### src/rtl/serial_transmitter.sv
// Parallel-in, serial-out transmitter: accepts a word on valid/ready and sends it LSB-first with a per-bit shift strobe.
// Optional even-parity trailer bit is enabled by defining SERIAL_TRANSMITTER_PARITY_EN.
module serial_transmitter #(
  parameter int bitwidth   = 16,
  parameter int bit_cycles = 1
) (
  input  logic                clock,
  input  logic                clear,
  input  logic [bitwidth-1:0] data_in,
  input  logic                data_valid,
  output logic                data_ready,
  output logic                serial_out,
  output logic                shift_out,
  output logic                busy,
  output logic                frame_done
);

  localparam int BCW = $clog2(bitwidth + 1);
  localparam int DCW = $clog2(bit_cycles + 1);
  localparam logic [BCW-1:0] BIT_LAST = BCW'(bitwidth - 1);
  localparam logic [BCW-1:0] BIT_ONE  = BCW'(1);
  localparam logic [DCW-1:0] DIV_LAST = DCW'(bit_cycles - 1);
  localparam logic [DCW-1:0] DIV_ONE  = DCW'(1);

  typedef enum logic [1:0] {
    ST_IDLE   = 2'd0,
    ST_SHIFT  = 2'd1,
`ifdef SERIAL_TRANSMITTER_PARITY_EN
    ST_PARITY = 2'd2,
`endif
    ST_DONE   = 2'd3
  } state_t;

  state_t                state_r, state_s;
  logic [bitwidth-1:0]   shreg_r, shreg_s;
  logic [BCW-1:0]        bit_cnt_r, bit_cnt_s;
  logic [DCW-1:0]        div_cnt_r, div_cnt_s;
  logic                  out_bit_s, in_frame_s, strobe_s;
  logic                  serial_out_r, shift_out_r, busy_r, frame_done_r, data_ready_r;

`ifdef SERIAL_TRANSMITTER_PARITY_EN
  logic                  parity_r, parity_s;

  function automatic logic even_parity(input logic [bitwidth-1:0] word);
    return ^word;
  endfunction
`endif

  // Next-state and next-output computation; outputs are registered from these values.
  always_comb begin
    state_s   = state_r;
    shreg_s   = shreg_r;
    bit_cnt_s = bit_cnt_r;
    div_cnt_s = div_cnt_r;
`ifdef SERIAL_TRANSMITTER_PARITY_EN
    parity_s  = parity_r;
`endif
    case (state_r)
      ST_IDLE: begin
        if (data_valid && data_ready_r) begin
          state_s   = ST_SHIFT;
          shreg_s   = data_in;
          bit_cnt_s = {BCW{1'b0}};
          div_cnt_s = {DCW{1'b0}};
`ifdef SERIAL_TRANSMITTER_PARITY_EN
          parity_s  = even_parity(data_in);
`endif
        end else begin
          state_s = ST_IDLE;
        end
      end
      ST_SHIFT: begin
        if (div_cnt_r == DIV_LAST) begin
          shreg_s   = {1'b0, shreg_r[bitwidth-1:1]};
          bit_cnt_s = bit_cnt_r + BIT_ONE;
          div_cnt_s = {DCW{1'b0}};
          if (bit_cnt_r == BIT_LAST) begin
`ifdef SERIAL_TRANSMITTER_PARITY_EN
            state_s = ST_PARITY;
`else
            state_s = ST_DONE;
`endif
          end else begin
            state_s = ST_SHIFT;
          end
        end else begin
          div_cnt_s = div_cnt_r + DIV_ONE;
        end
      end
`ifdef SERIAL_TRANSMITTER_PARITY_EN
      ST_PARITY: begin
        if (div_cnt_r == DIV_LAST) begin
          div_cnt_s = {DCW{1'b0}};
          state_s   = ST_DONE;
        end else begin
          div_cnt_s = div_cnt_r + DIV_ONE;
        end
      end
`endif
      ST_DONE: begin
        state_s = ST_IDLE;
      end
      default: begin
        state_s = ST_IDLE;
      end
    endcase

    case (state_s)
      ST_SHIFT:  out_bit_s = shreg_s[0];
`ifdef SERIAL_TRANSMITTER_PARITY_EN
      ST_PARITY: out_bit_s = parity_s;
`endif
      default:   out_bit_s = 1'b0;
    endcase

`ifdef SERIAL_TRANSMITTER_PARITY_EN
    in_frame_s = (state_s == ST_SHIFT) || (state_s == ST_PARITY);
`else
    in_frame_s = (state_s == ST_SHIFT);
`endif
    strobe_s = in_frame_s && (div_cnt_s == DIV_LAST);
  end

  // State, datapath and registered outputs; clear abandons any frame in flight.
  always_ff @(posedge clock or posedge clear) begin
    if (clear) begin
      state_r      <= ST_IDLE;
      shreg_r      <= {bitwidth{1'b0}};
      bit_cnt_r    <= {BCW{1'b0}};
      div_cnt_r    <= {DCW{1'b0}};
`ifdef SERIAL_TRANSMITTER_PARITY_EN
      parity_r     <= 1'b0;
`endif
      serial_out_r <= 1'b0;
      shift_out_r  <= 1'b0;
      busy_r       <= 1'b0;
      frame_done_r <= 1'b0;
      data_ready_r <= 1'b1;
    end else begin
      state_r      <= state_s;
      shreg_r      <= shreg_s;
      bit_cnt_r    <= bit_cnt_s;
      div_cnt_r    <= div_cnt_s;
`ifdef SERIAL_TRANSMITTER_PARITY_EN
      parity_r     <= parity_s;
`endif
      serial_out_r <= out_bit_s;
      shift_out_r  <= strobe_s;
      busy_r       <= in_frame_s;
      frame_done_r <= (state_s == ST_DONE);
      data_ready_r <= (state_s == ST_IDLE);
    end
  end

  assign data_ready = data_ready_r;
  assign serial_out = serial_out_r;
  assign shift_out  = shift_out_r;
  assign busy       = busy_r;
  assign frame_done = frame_done_r;

endmodule

### config.mk
export PLATFORM = asap7
export DESIGN_NAME = serial_transmitter
export DESIGN_NICKNAME = d
export VERILOG_FILES = /design/src/rtl/serial_transmitter.sv
export SDC_FILE = /design/constraint.sdc
export NUM_CORES = 1
export LEC_CHECK = 0
export BUFFER_PORTS_ARGS = -buffer_cell BUFx2_ASAP7_75t_R
export CAP_MARGIN = 20
export CORE_MARGIN = 1
export CORE_UTILIZATION = 25
export CORNER = TC
export DETAILED_ROUTE_END_ITERATION = 12
export PLACE_DENSITY = 0.48
export SETUP_SLACK_MARGIN = 30.0
export SYNTH_ARGS = -nofsm -noshare
export SYNTH_HDL_FRONTEND = slang
export SYNTH_SLANG_ARGS = --single-unit
### constraint.sdc
# times in ps, capacitances in fF
create_clock -name clock -period 530 [get_ports clock]
set_input_delay 106 -clock clock [delete_from_list [all_inputs] [get_ports clock]]
set_output_delay 106 -clock clock [all_outputs]
set_load 0.5 [all_outputs]
After elaboration in Yosys (flattened, before gate mapping)
Cells that the tools add are included.
- flip-flop bits (word level): 29
- bits of input ports: 19
- output and inout bits: 5
- add/subtract/negate cells: 2
- equality and inequality tests: 6
- muxes and demuxes: 14
- bitwise gates (word level): 1
- reduce and logical (&&, ||, !) cells: 6
- operators by type and width (kind ; count):
    $mux W16 ; 2
    $pmux W16 S2 ; 1
    $mux W5 ; 2
    $pmux W5 S2 ; 1
    $add A5 B1 Y5 const B ; 1
    $eq A5 B4 Y1 const B ; 1
    $eq A2 B1 Y1 const B ; 2
    $logic_not A2 Y1 ; 2
    $mux W1 ; 4
    $mux W2 ; 2
    $ne A2 B2 Y1 const B ; 2
    $pmux W2 S2 ; 1
    $reduce_and A3 Y1 ; 1
    $eq A2 B2 Y1 const B ; 1
    $logic_and A1 B1 Y1 ; 2
    $pmux W1 S2 ; 1
    $reduce_bool A2 Y1 ; 1
    $add A1 B1 Y1 const B ; 1
    $not A1 Y1 ; 1

Logic depth before layout (Yosys ltp)
Gate-level depths: netlist of run 1.
- word-level depth: 6
- depth in mapped cells: 5
- mapped depth without buffers: 5

Worst setup path after synthesis of run 1
No wires, ideal clock.
- path kind: input to register
- start: in data_valid
- end: reg shreg_r[1]
- library setup time: 19.0 ps
- data arrival time: 218.1 ps
- required time: 511.0 ps
- slack: 292.9 ps
- stages on the path: 4
- path buffers: 1
- path through: AND4x2 -> BUFx6f -> AO32x1 -> AO21x1
- cells in the longest elaborated chain, start to end: 3
- ends and longest elaborated chain (item ; line ; text):
    from (decl) ; 10 ; input logic data_valid,
    $logic_and A1 B1 Y1 ; 60 ; if (data_valid && data_ready_r) begin
    $ne A2 B2 Y1 (no line) ; - ;
    $reduce_and A3 Y1 (no line) ; - ;
    to (signal assigned) ; 128 ; shreg_r <= {bitwidth{1'b0}};
    to (signal assigned) ; 141 ; shreg_r <= shreg_s;
    to (decl) ; 35 ; logic [bitwidth-1:0] shreg_r, shreg_s;
No other way between the ends.
A chain may end at the register's enable or synchronous reset.

Final worst setup path of run 1
- start: reg frame_done_r, in the netlist frame_done
- end: out frame_done
- RTL lines (item ; line ; text):
    from (decl) ; 39 ; logic serial_out_r, shift_out_r, busy_r, frame_done_r, data_ready_r;
    from (signal assigned) ; 150 ; frame_done_r <= (state_s == ST_DONE);
    to (decl) ; 15 ; output logic frame_done
No word-level cell between the ends.

==> out/metrics.yaml, run 1 <==
status: "completed"
ir_drop_uv: 1400
first_pass_iters: 2
holdWs_ps: 64.5
ys_types: 25
maxCapViolCount: 0
ctsResizeCount: 0
gp_congestion: 0.521
slew_headroom_pct: 69.4
grt-ovfl-total: 0
rr_worst_depth: 3
grt_max_degree: 28
endpoint_kind: "output port"
initial_core_util_pct: 25.8
min_path_type: "reg -> reg"
p_per_area_nw_per_um2: 9320
cts_tree: "built"
synth.top_cells.by_count: "DFFASRHQNx1 (27), INVx1 (22), AO21x1 (16)"
fin_total_pwr_mw: 0.211
syn_to_final_growth_pct: 23.8
ys_ff_latch: 27
synth_area_sq_um: 18.3
path_class: "reg -> out"
cts_buffers: 3
wl_m3_microns: 160
postCtsSetupRepairBufs: 0
fin_crit_sh_pct: 52.8
n_antenna_cell: 0
m2_length_microns: 134
core_area_sq_um: 71.0
finClkSkew_ps: 5.42
die_w_microns: 10.6
viasPerCell: 5.51
dp.cells: 222
netlist_instances: 116
synthTopCellsByArea: "DFFASRHQNx1 (56%), AO32x1 (8.9%), AO21x1 (7.7%)"
hold_viol: 0
num_io_pins: 24
cts_buffer_depth: 2
grt_usage_pct: 3.88
p_leak_nw: 13.6
die_h_microns: 10.6
maxSlewViolCount: 0
period_minus_slack_ps: 280
clockRootBuffer: "BUFx2"
hold_depth: 2
yosys_warnings: 1
stdcell_count: 226
cp_max_fo: 6
routedWlPerCell_microns: 1.50
die-area_sq_um: 111
synthFlopType: "DFFASRHQNx1"
cts-htree-levels: 1
required_ps: 424
rsz0062_at_grt: "no"
first_iter_violations: 23
finalSetupViolations: 0
crit_path_start_kind: "flop"
numClockSinks: 27
async_reset_ff_share_pct: 100
crit_arrival_ps: 174
synth_top_area_share_pct: 56.0
wirelength_microns: 338
yosysTopAreaCell: "DFFASRHQNx1"
portBuffers: 23
drtAntennaViolNets: 0
yosysSeqAreaShare_pct: 56.0
synth_area_per_cell_sq_um: 0.158
cts.clk_slew.worst_paths_ps: 43
drc: 0
insertion_delay_ps: 50
dp_hpwl_microns: 234
yosysMostFrequentCell: "DFFASRHQNx1"
fmax_mhz: 3570
nNetsFinal: 184
rows: 31
wl_m4_microns: 37
first_global_vias: 1149
tns_ps: 0
drive_gt1_share_pct: 24.4
tightest_slew_ps: 98.1
grt_pass1_wl_microns: 559
vias: 1245
ctsHoldBuffers: 0
-- power breakdown --
part / switching [mW] / internal [mW]
sequential: 0.0122 / 0.0803
combinational: 0.0475 / 0.0463
clock: 0.0170 / 0.00774
total: 0.0767 / 0.134
-- final cells by class --
cell class	count	area, sq um
Clock buffer	4	0.292
Fill cell	345	48.3
Inverter	24	1.12
Multi-Input combinational cell	58	6.23
Sequential cell	27	10.2
Tap cell	62	1.81
Tie cell	27	1.18
Timing Repair Buffer	24	1.76
-- kinds of logic (layout without fill, tap and decap cells) --
logic type	after synthesis	in the layout	share of synthesized area, %
AO/OA/AOI/OAI	33	33	19.1
XOR/XNOR	4	4	3.51
buffers and inverters	30	52	9.73
flip-flops	27	27	56.0
other	1	27	0.239
AND/OR/NAND/NOR	21	21	11.4
-- through the flow --
stage / utilization (%) / setup slack [ps] / cell area, sq um
after floorplan: - / 293 / 19.4
after global placement: 31.5 / 232 / 22.3
after detailed placement: 31.5 / 230 / 22.3
after CTS: 31.9 / 248 / 22.6
after global routing: 31.9 / 241 / 22.6
final: 31.9 / 250 / 22.6
-- final timing paths --
check                                    end  slack (ps)       start
worst min-delay path              shreg_r[0]          64  shreg_r[0]
worst min register to register    shreg_r[0]          64  shreg_r[0]
max in group asynchronous         data_ready         402       clear
worst max-delay path              frame_done         250  frame_done
worst max register to register   shreg_r[15]         256  frame_done
min in group asynchronous       bit_cnt_r[1]          79       clear
-- critical path, stage by stage, from the launching register on --
cell and delay [ps]:
DFFASRHQNx1 88, INVx1 16, BUFx2 20
-- cells in the final DEF (no fill, tap or decap), drive strengths merged --
cell	count
AND2	3
AND3	3
AND4	2
AO21	16
AO22	1
AO32	14
AOI211	1
AOI22	1
BUF	28
DFFASRHQN	27
INV	24
NAND2	2
NOR2	7
NOR3	1
OR3	2
OR4	1
TIEHI	27
XNOR2	3
XOR2	1
-- sequential cells by signal (all words and copies together), names as in the netlist --
| name | count |
|---|---|
| frame_done | 1 |
| state_r | 1 |
| shreg_r | 16 |
| div_cnt_r | 1 |
| busy | 1 |
| bit_cnt_r | 5 |
| serial_out | 1 |
| data_ready | 1 |
-- layer usage --
layer	vias to the layer above	global-route usage (%)	part of all wire, %
M1	461	-	-
M2	708	8.84	40
M3	67	7.37	47
M4	9	2.30	11
M5	0	0.456	1.5
M6	0	0	0
M7	-	0	0
No activity file was read; power rests on OpenSTA's default activity.
==> inputs of run 2 (changes only) <==
Settings changed: PLACE_DENSITY 0.48 to 0.49.
Clock period 530 ps to 233 ps, I/O delays scaled along.
==> out/metrics.yaml, run 2 (synthesized netlist as in run 1, its figures left out) <==
insertion_delay_ps: 53
wl_m3_microns: 156
cts_buffers: 3
drtAntennaViolNets: 0
cts.clk_slew.worst_paths_ps: 49
die_h_microns: 10.6
p_per_area_nw_per_um2: 21400
slew_headroom_pct: 72.9
p_sw_mw: 0.188
first_pass_iters: 2
finalSetupViolations: 0
ctsHoldBuffers: 0
hold_viol: 0
ir_drop_uv: 3880
initial_core_util_pct: 25.8
drc: 0
stdcell_count: 244
path_class: "reg -> out"
crit_path_cell_trace: "BUFx3 > INVx2 > BUFx3"
swShare_pct: 35.4
vias: 1301
cts-htree-levels: 1
syn_to_final_growth_pct: 35.8
crit_arrival_ps: 178
wl_m4_microns: 33
die_w_microns: 10.6
fill_cells: 361
core_area_sq_um: 71.0
rows: 31
num_io_pins: 24
grt_max_degree: 28
cp_common_cell: "BUFx3"
viasPerCell: 5.33
p_int_mw: 0.344
rsz0062_at_grt: "yes"
grt_pass1_wl_microns: 559
drive_gt1_share_pct: 33.5
seq_power_share_pct: 39.2
grt_usage_pct: 3.97
fmax_mhz: 4460
clockRootBuffer: "BUFx2"
first_iter_violations: 36
numClockSinks: 27
endpoint_kind: "output port"
nNetsFinal: 202
tightest_slew_ps: 86.7
grt-ovfl-total: 0
maxSlewViolCount: 0
multi_input_area_sq_um: 6.42
slowest_stage: "DFFASRHQNx1"
routedWlPerCell_microns: 1.43
tns_ps: 0
n_antenna_cell: 0
cp_max_fo: 3
dp.cells: 229
required_ps: 186
reg.largest.list: "shreg_r x16, bit_cnt_r x5"
fin_ws_ps: 8.86
mostFrequentLayoutCells: "DFFASRHQNx1 (27), TIEHIx1 (27), BUFx2 (22)"
combPwrFrac_pct: 49.5
m2_length_microns: 153
largest_register_ffs: 16
pwr-share-clk_pct: 11.3
first_global_vias: 1219
period_minus_slack_ps: 224
regArea_sq_um: 10.2
crit_path_start_kind: "flop"
cts_buffer_depth: 2
regMostFlops: "shreg_r"
maxCapViolCount: 0
slowest_delay_ps: 77
fin_crit_sh_pct: 96.2
cts_tree: "built"
dp_hpwl_microns: 249
p_leak_nw: 18.5
die-area_sq_um: 111
gp_congestion: 0.509
min_path_type: "in -> reg"
finClkSkew_ps: 5.49
pre_cts_ws_ps: 12.6
status: "completed"
wirelength_microns: 349
portBuffers: 23
run 2: worst paths after layout:
check / start / to / slack, ps / cells after the start
max in group asynchronous: clear / data_ready / 166 / 3
min in group asynchronous: clear / bit_cnt_r[1] / 17 / 3
max reg2reg: data_ready / shreg_r[6] / 13 / 5
min reg2reg: shreg_r[0] / shreg_r[0] / 65 / 2
min: data_in[15] / shreg_r[15] / 5 / 2
max: frame_done / frame_done / 9 / 3
run 2: per-layer routing:
metal	vias up	share of wire, %	track usage [%]
M7	-	0	0
M4	12	9.5	1.64
M2	723	44	9.55
M3	69	45	7.29
M5	0	1.4	0.950
M6	0	0	0
M1	497	-	-
run 2: critical path: cells and delay by family (launching register included):
family / cells / cell delay, ps
buf+inv: 3 / 48
flops: 1 / 77
run 2: area by class of cell:
type / instances / area share (%)
Timing Repair Buffer: 42 / 15.1
Clock inverter: 1 / 0.352
Clock buffer: 3 / 0.881
Tie cell: 27 / 4.76
Tap cell: 62 / 7.28
Sequential cell: 27 / 41.2
Multi-Input combinational cell: 58 / 25.8
Inverter: 24 / 4.58
run 2: metrics by stage:
step	instance area (sq um)	power [mW]	util (%)	hold WS, ps
floorplan	19.4	0.405	-	54.6
global placement	23.1	0.441	32.5	67.7
detailed placement	23.1	0.440	32.5	66.3
CTS	24.7	0.532	34.8	4.22
global route	24.8	0.555	35.0	1.73
finish	24.8	0.532	35.0	4.53
run 2: timing repair:
item | CTS | global route
hold endpoints to repair | 0 | 0
setup buffers | 10 | 0
gates cloned | 1 | 0
pin swaps | 10 | 4
gates resized for setup | 10 | 4
endpoints found under the setup margin | 26 | 28
run 2: power by group through the flow:
stage               clock network [mW]  logic (mW)  registers [mW]
floorplan                            0       0.194           0.212
global placement                     0       0.227           0.214
detailed placement                   0       0.226           0.214
CTS                             0.0618       0.262           0.209
global route                    0.0650       0.278           0.212
finish                          0.0600       0.264           0.209
==> inputs of run 3 (changes only) <==
Settings changed: HOLD_SLACK_MARGIN set to 15.0.
==> out/metrics.yaml, run 3 (synthesized netlist as in run 1, its figures left out) <==
fmax_mhz: 4460
p_per_area_nw_per_um2: 21300
wl_m4_microns: 36
cp_max_fo: 3
viasPerCell: 5.30
stdcell_count: 246
crit_arrival_ps: 178
path_class: "reg -> out"
cts-htree-levels: 1
required_ps: 186
reg.largest.list: "shreg_r x16, bit_cnt_r x5"
num_io_pins: 24
cts_buffer_depth: 2
largest_register_ffs: 16
cts_buffers: 3
maxSlewViolCount: 0
die_w_microns: 10.6
tightest_slew_ps: 84.8
crit_path_start_kind: "flop"
rr_worst_depth: 5
finClkSkew_ps: 5.19
fin_ws_ps: 8.54
rsz0062_at_grt: "yes"
pre_cts_ws_ps: 12.6
first_pass_iters: 2
drc: 0
grt_max_degree: 28
dp.cells: 229
die_h_microns: 10.6
die-area_sq_um: 111
startpoint: "frame_done"
slew_headroom_pct: 73.5
mostFrequentLayoutCells: "DFFASRHQNx1 (27), TIEHIx1 (27), BUFx2 (24)"
dp_hpwl_microns: 249
hold_viol: 0
cts.clk_slew.worst_paths_ps: 49
n_antenna_cell: 0
grt-ovfl-total: 0
syn_to_final_growth_pct: 36.9
wl_m3_microns: 157
cts_tree: "built"
insertion_delay_ps: 53
grt_pass1_wl_microns: 563
holdWs_ps: 17.1
post-route-util_pct: 35.3
worstSetupEndpoint: "frame_done"
rows: 31
m2_length_microns: 149
status: "completed"
tns_ps: 0
maxCapViolCount: 0
first_global_vias: 1235
wirelength_microns: 348
initial_core_util_pct: 25.8
clockRootBuffer: "BUFx2"
ir_drop_uv: 3910
drive_gt1_share_pct: 34.2
gp_congestion: 0.509
p_leak_nw: 18.8
routedWlPerCell_microns: 1.41
min_path_type: "in -> async"
period_minus_slack_ps: 224
first_iter_violations: 36
regMostFlops: "shreg_r"
vias: 1305
reg2reg_from: "data_ready"
grt_usage_pct: 3.99
nNetsFinal: 204
portBuffers: 23
r2r_end: "shreg_r[6]"
finalSetupViolations: 0
drtAntennaViolNets: 0
endpoint_kind: "output port"
core_area_sq_um: 71.0
numClockSinks: 27
fin_crit_sh_pct: 96.3
regToRegSetupSlack_ps: 12
-- run 3: changes by cell type in the layout (fill, tap and decap cells not counted), sizes merged --
cell / before / now
BUF: 45 / 47
-- run 3: per-layer routing --
metal	GRT usage [%]	part of all wire (%)	up-vias
M7	0	0	-
M6	0	0	0
M5	0.950	1.4	0
M4	1.68	10	12
M3	7.40	45	72
M2	9.51	43	720
M1	-	-	501
-- run 3: stage by stage --
| step | total power, mW | instance area [sq um] |
|---|---|---|
| after floorplan | 0.405 | 19.4 |
| after global placement | 0.441 | 23.1 |
| after detailed placement | 0.440 | 23.1 |
| after CTS | 0.533 | 24.8 |
| after global routing | 0.557 | 25.0 |
| final | 0.534 | 25.0 |
-- run 3: timing repair --
| item | CTS | global route |
|---|---|---|
| endpoints found under the hold margin | 3 | 0 |
| endpoints found under the setup margin | 26 | 28 |
| gates cloned | 1 | 0 |
| hold buffers | 2 | 0 |
| pin swaps | 10 | 6 |
| setup buffers | 10 | 0 |
| resized for setup | 10 | 5 |
-- run 3: layout make-up --
type / count / area [sq um]
clock buffer: 3 / 0.219
clock inverter: 1 / 0.0875
fill: 358 / 45.9
inverter: 24 / 1.14
multi-input combinational: 58 / 6.42
sequential: 27 / 10.2
tap: 62 / 1.81
tie: 27 / 1.18
timing repair buffer: 44 / 3.95
-- run 3: report_power, final --
| group | total, mW | switching, mW | internal [mW] |
|---|---|---|---|
| sequential | 0.209 | 0.0262 | 0.182 |
| combinational | 0.266 | 0.119 | 0.147 |
| clock | 0.0596 | 0.0439 | 0.0157 |
-- run 3: worst min path at each step --
stage	from	slack, ps	cells after the start	endpoint
final	clear	17	3	div_cnt_r
after global routing	data_in[11]	17	3	shreg_r[11]
after CTS	clear	17	3	frame_done
after detailed placement	shreg_r[0]	66	2	shreg_r[0]
after global placement	div_cnt_r	68	1	div_cnt_r
after floorplan	data_in[0]	55	2	shreg_r[0]
-- run 3: worst max-delay path: stages, from the launching register on --
cell and delay [ps]:
DFFASRHQNx1 77, BUFx3 28, INVx2 7, BUFx3 14
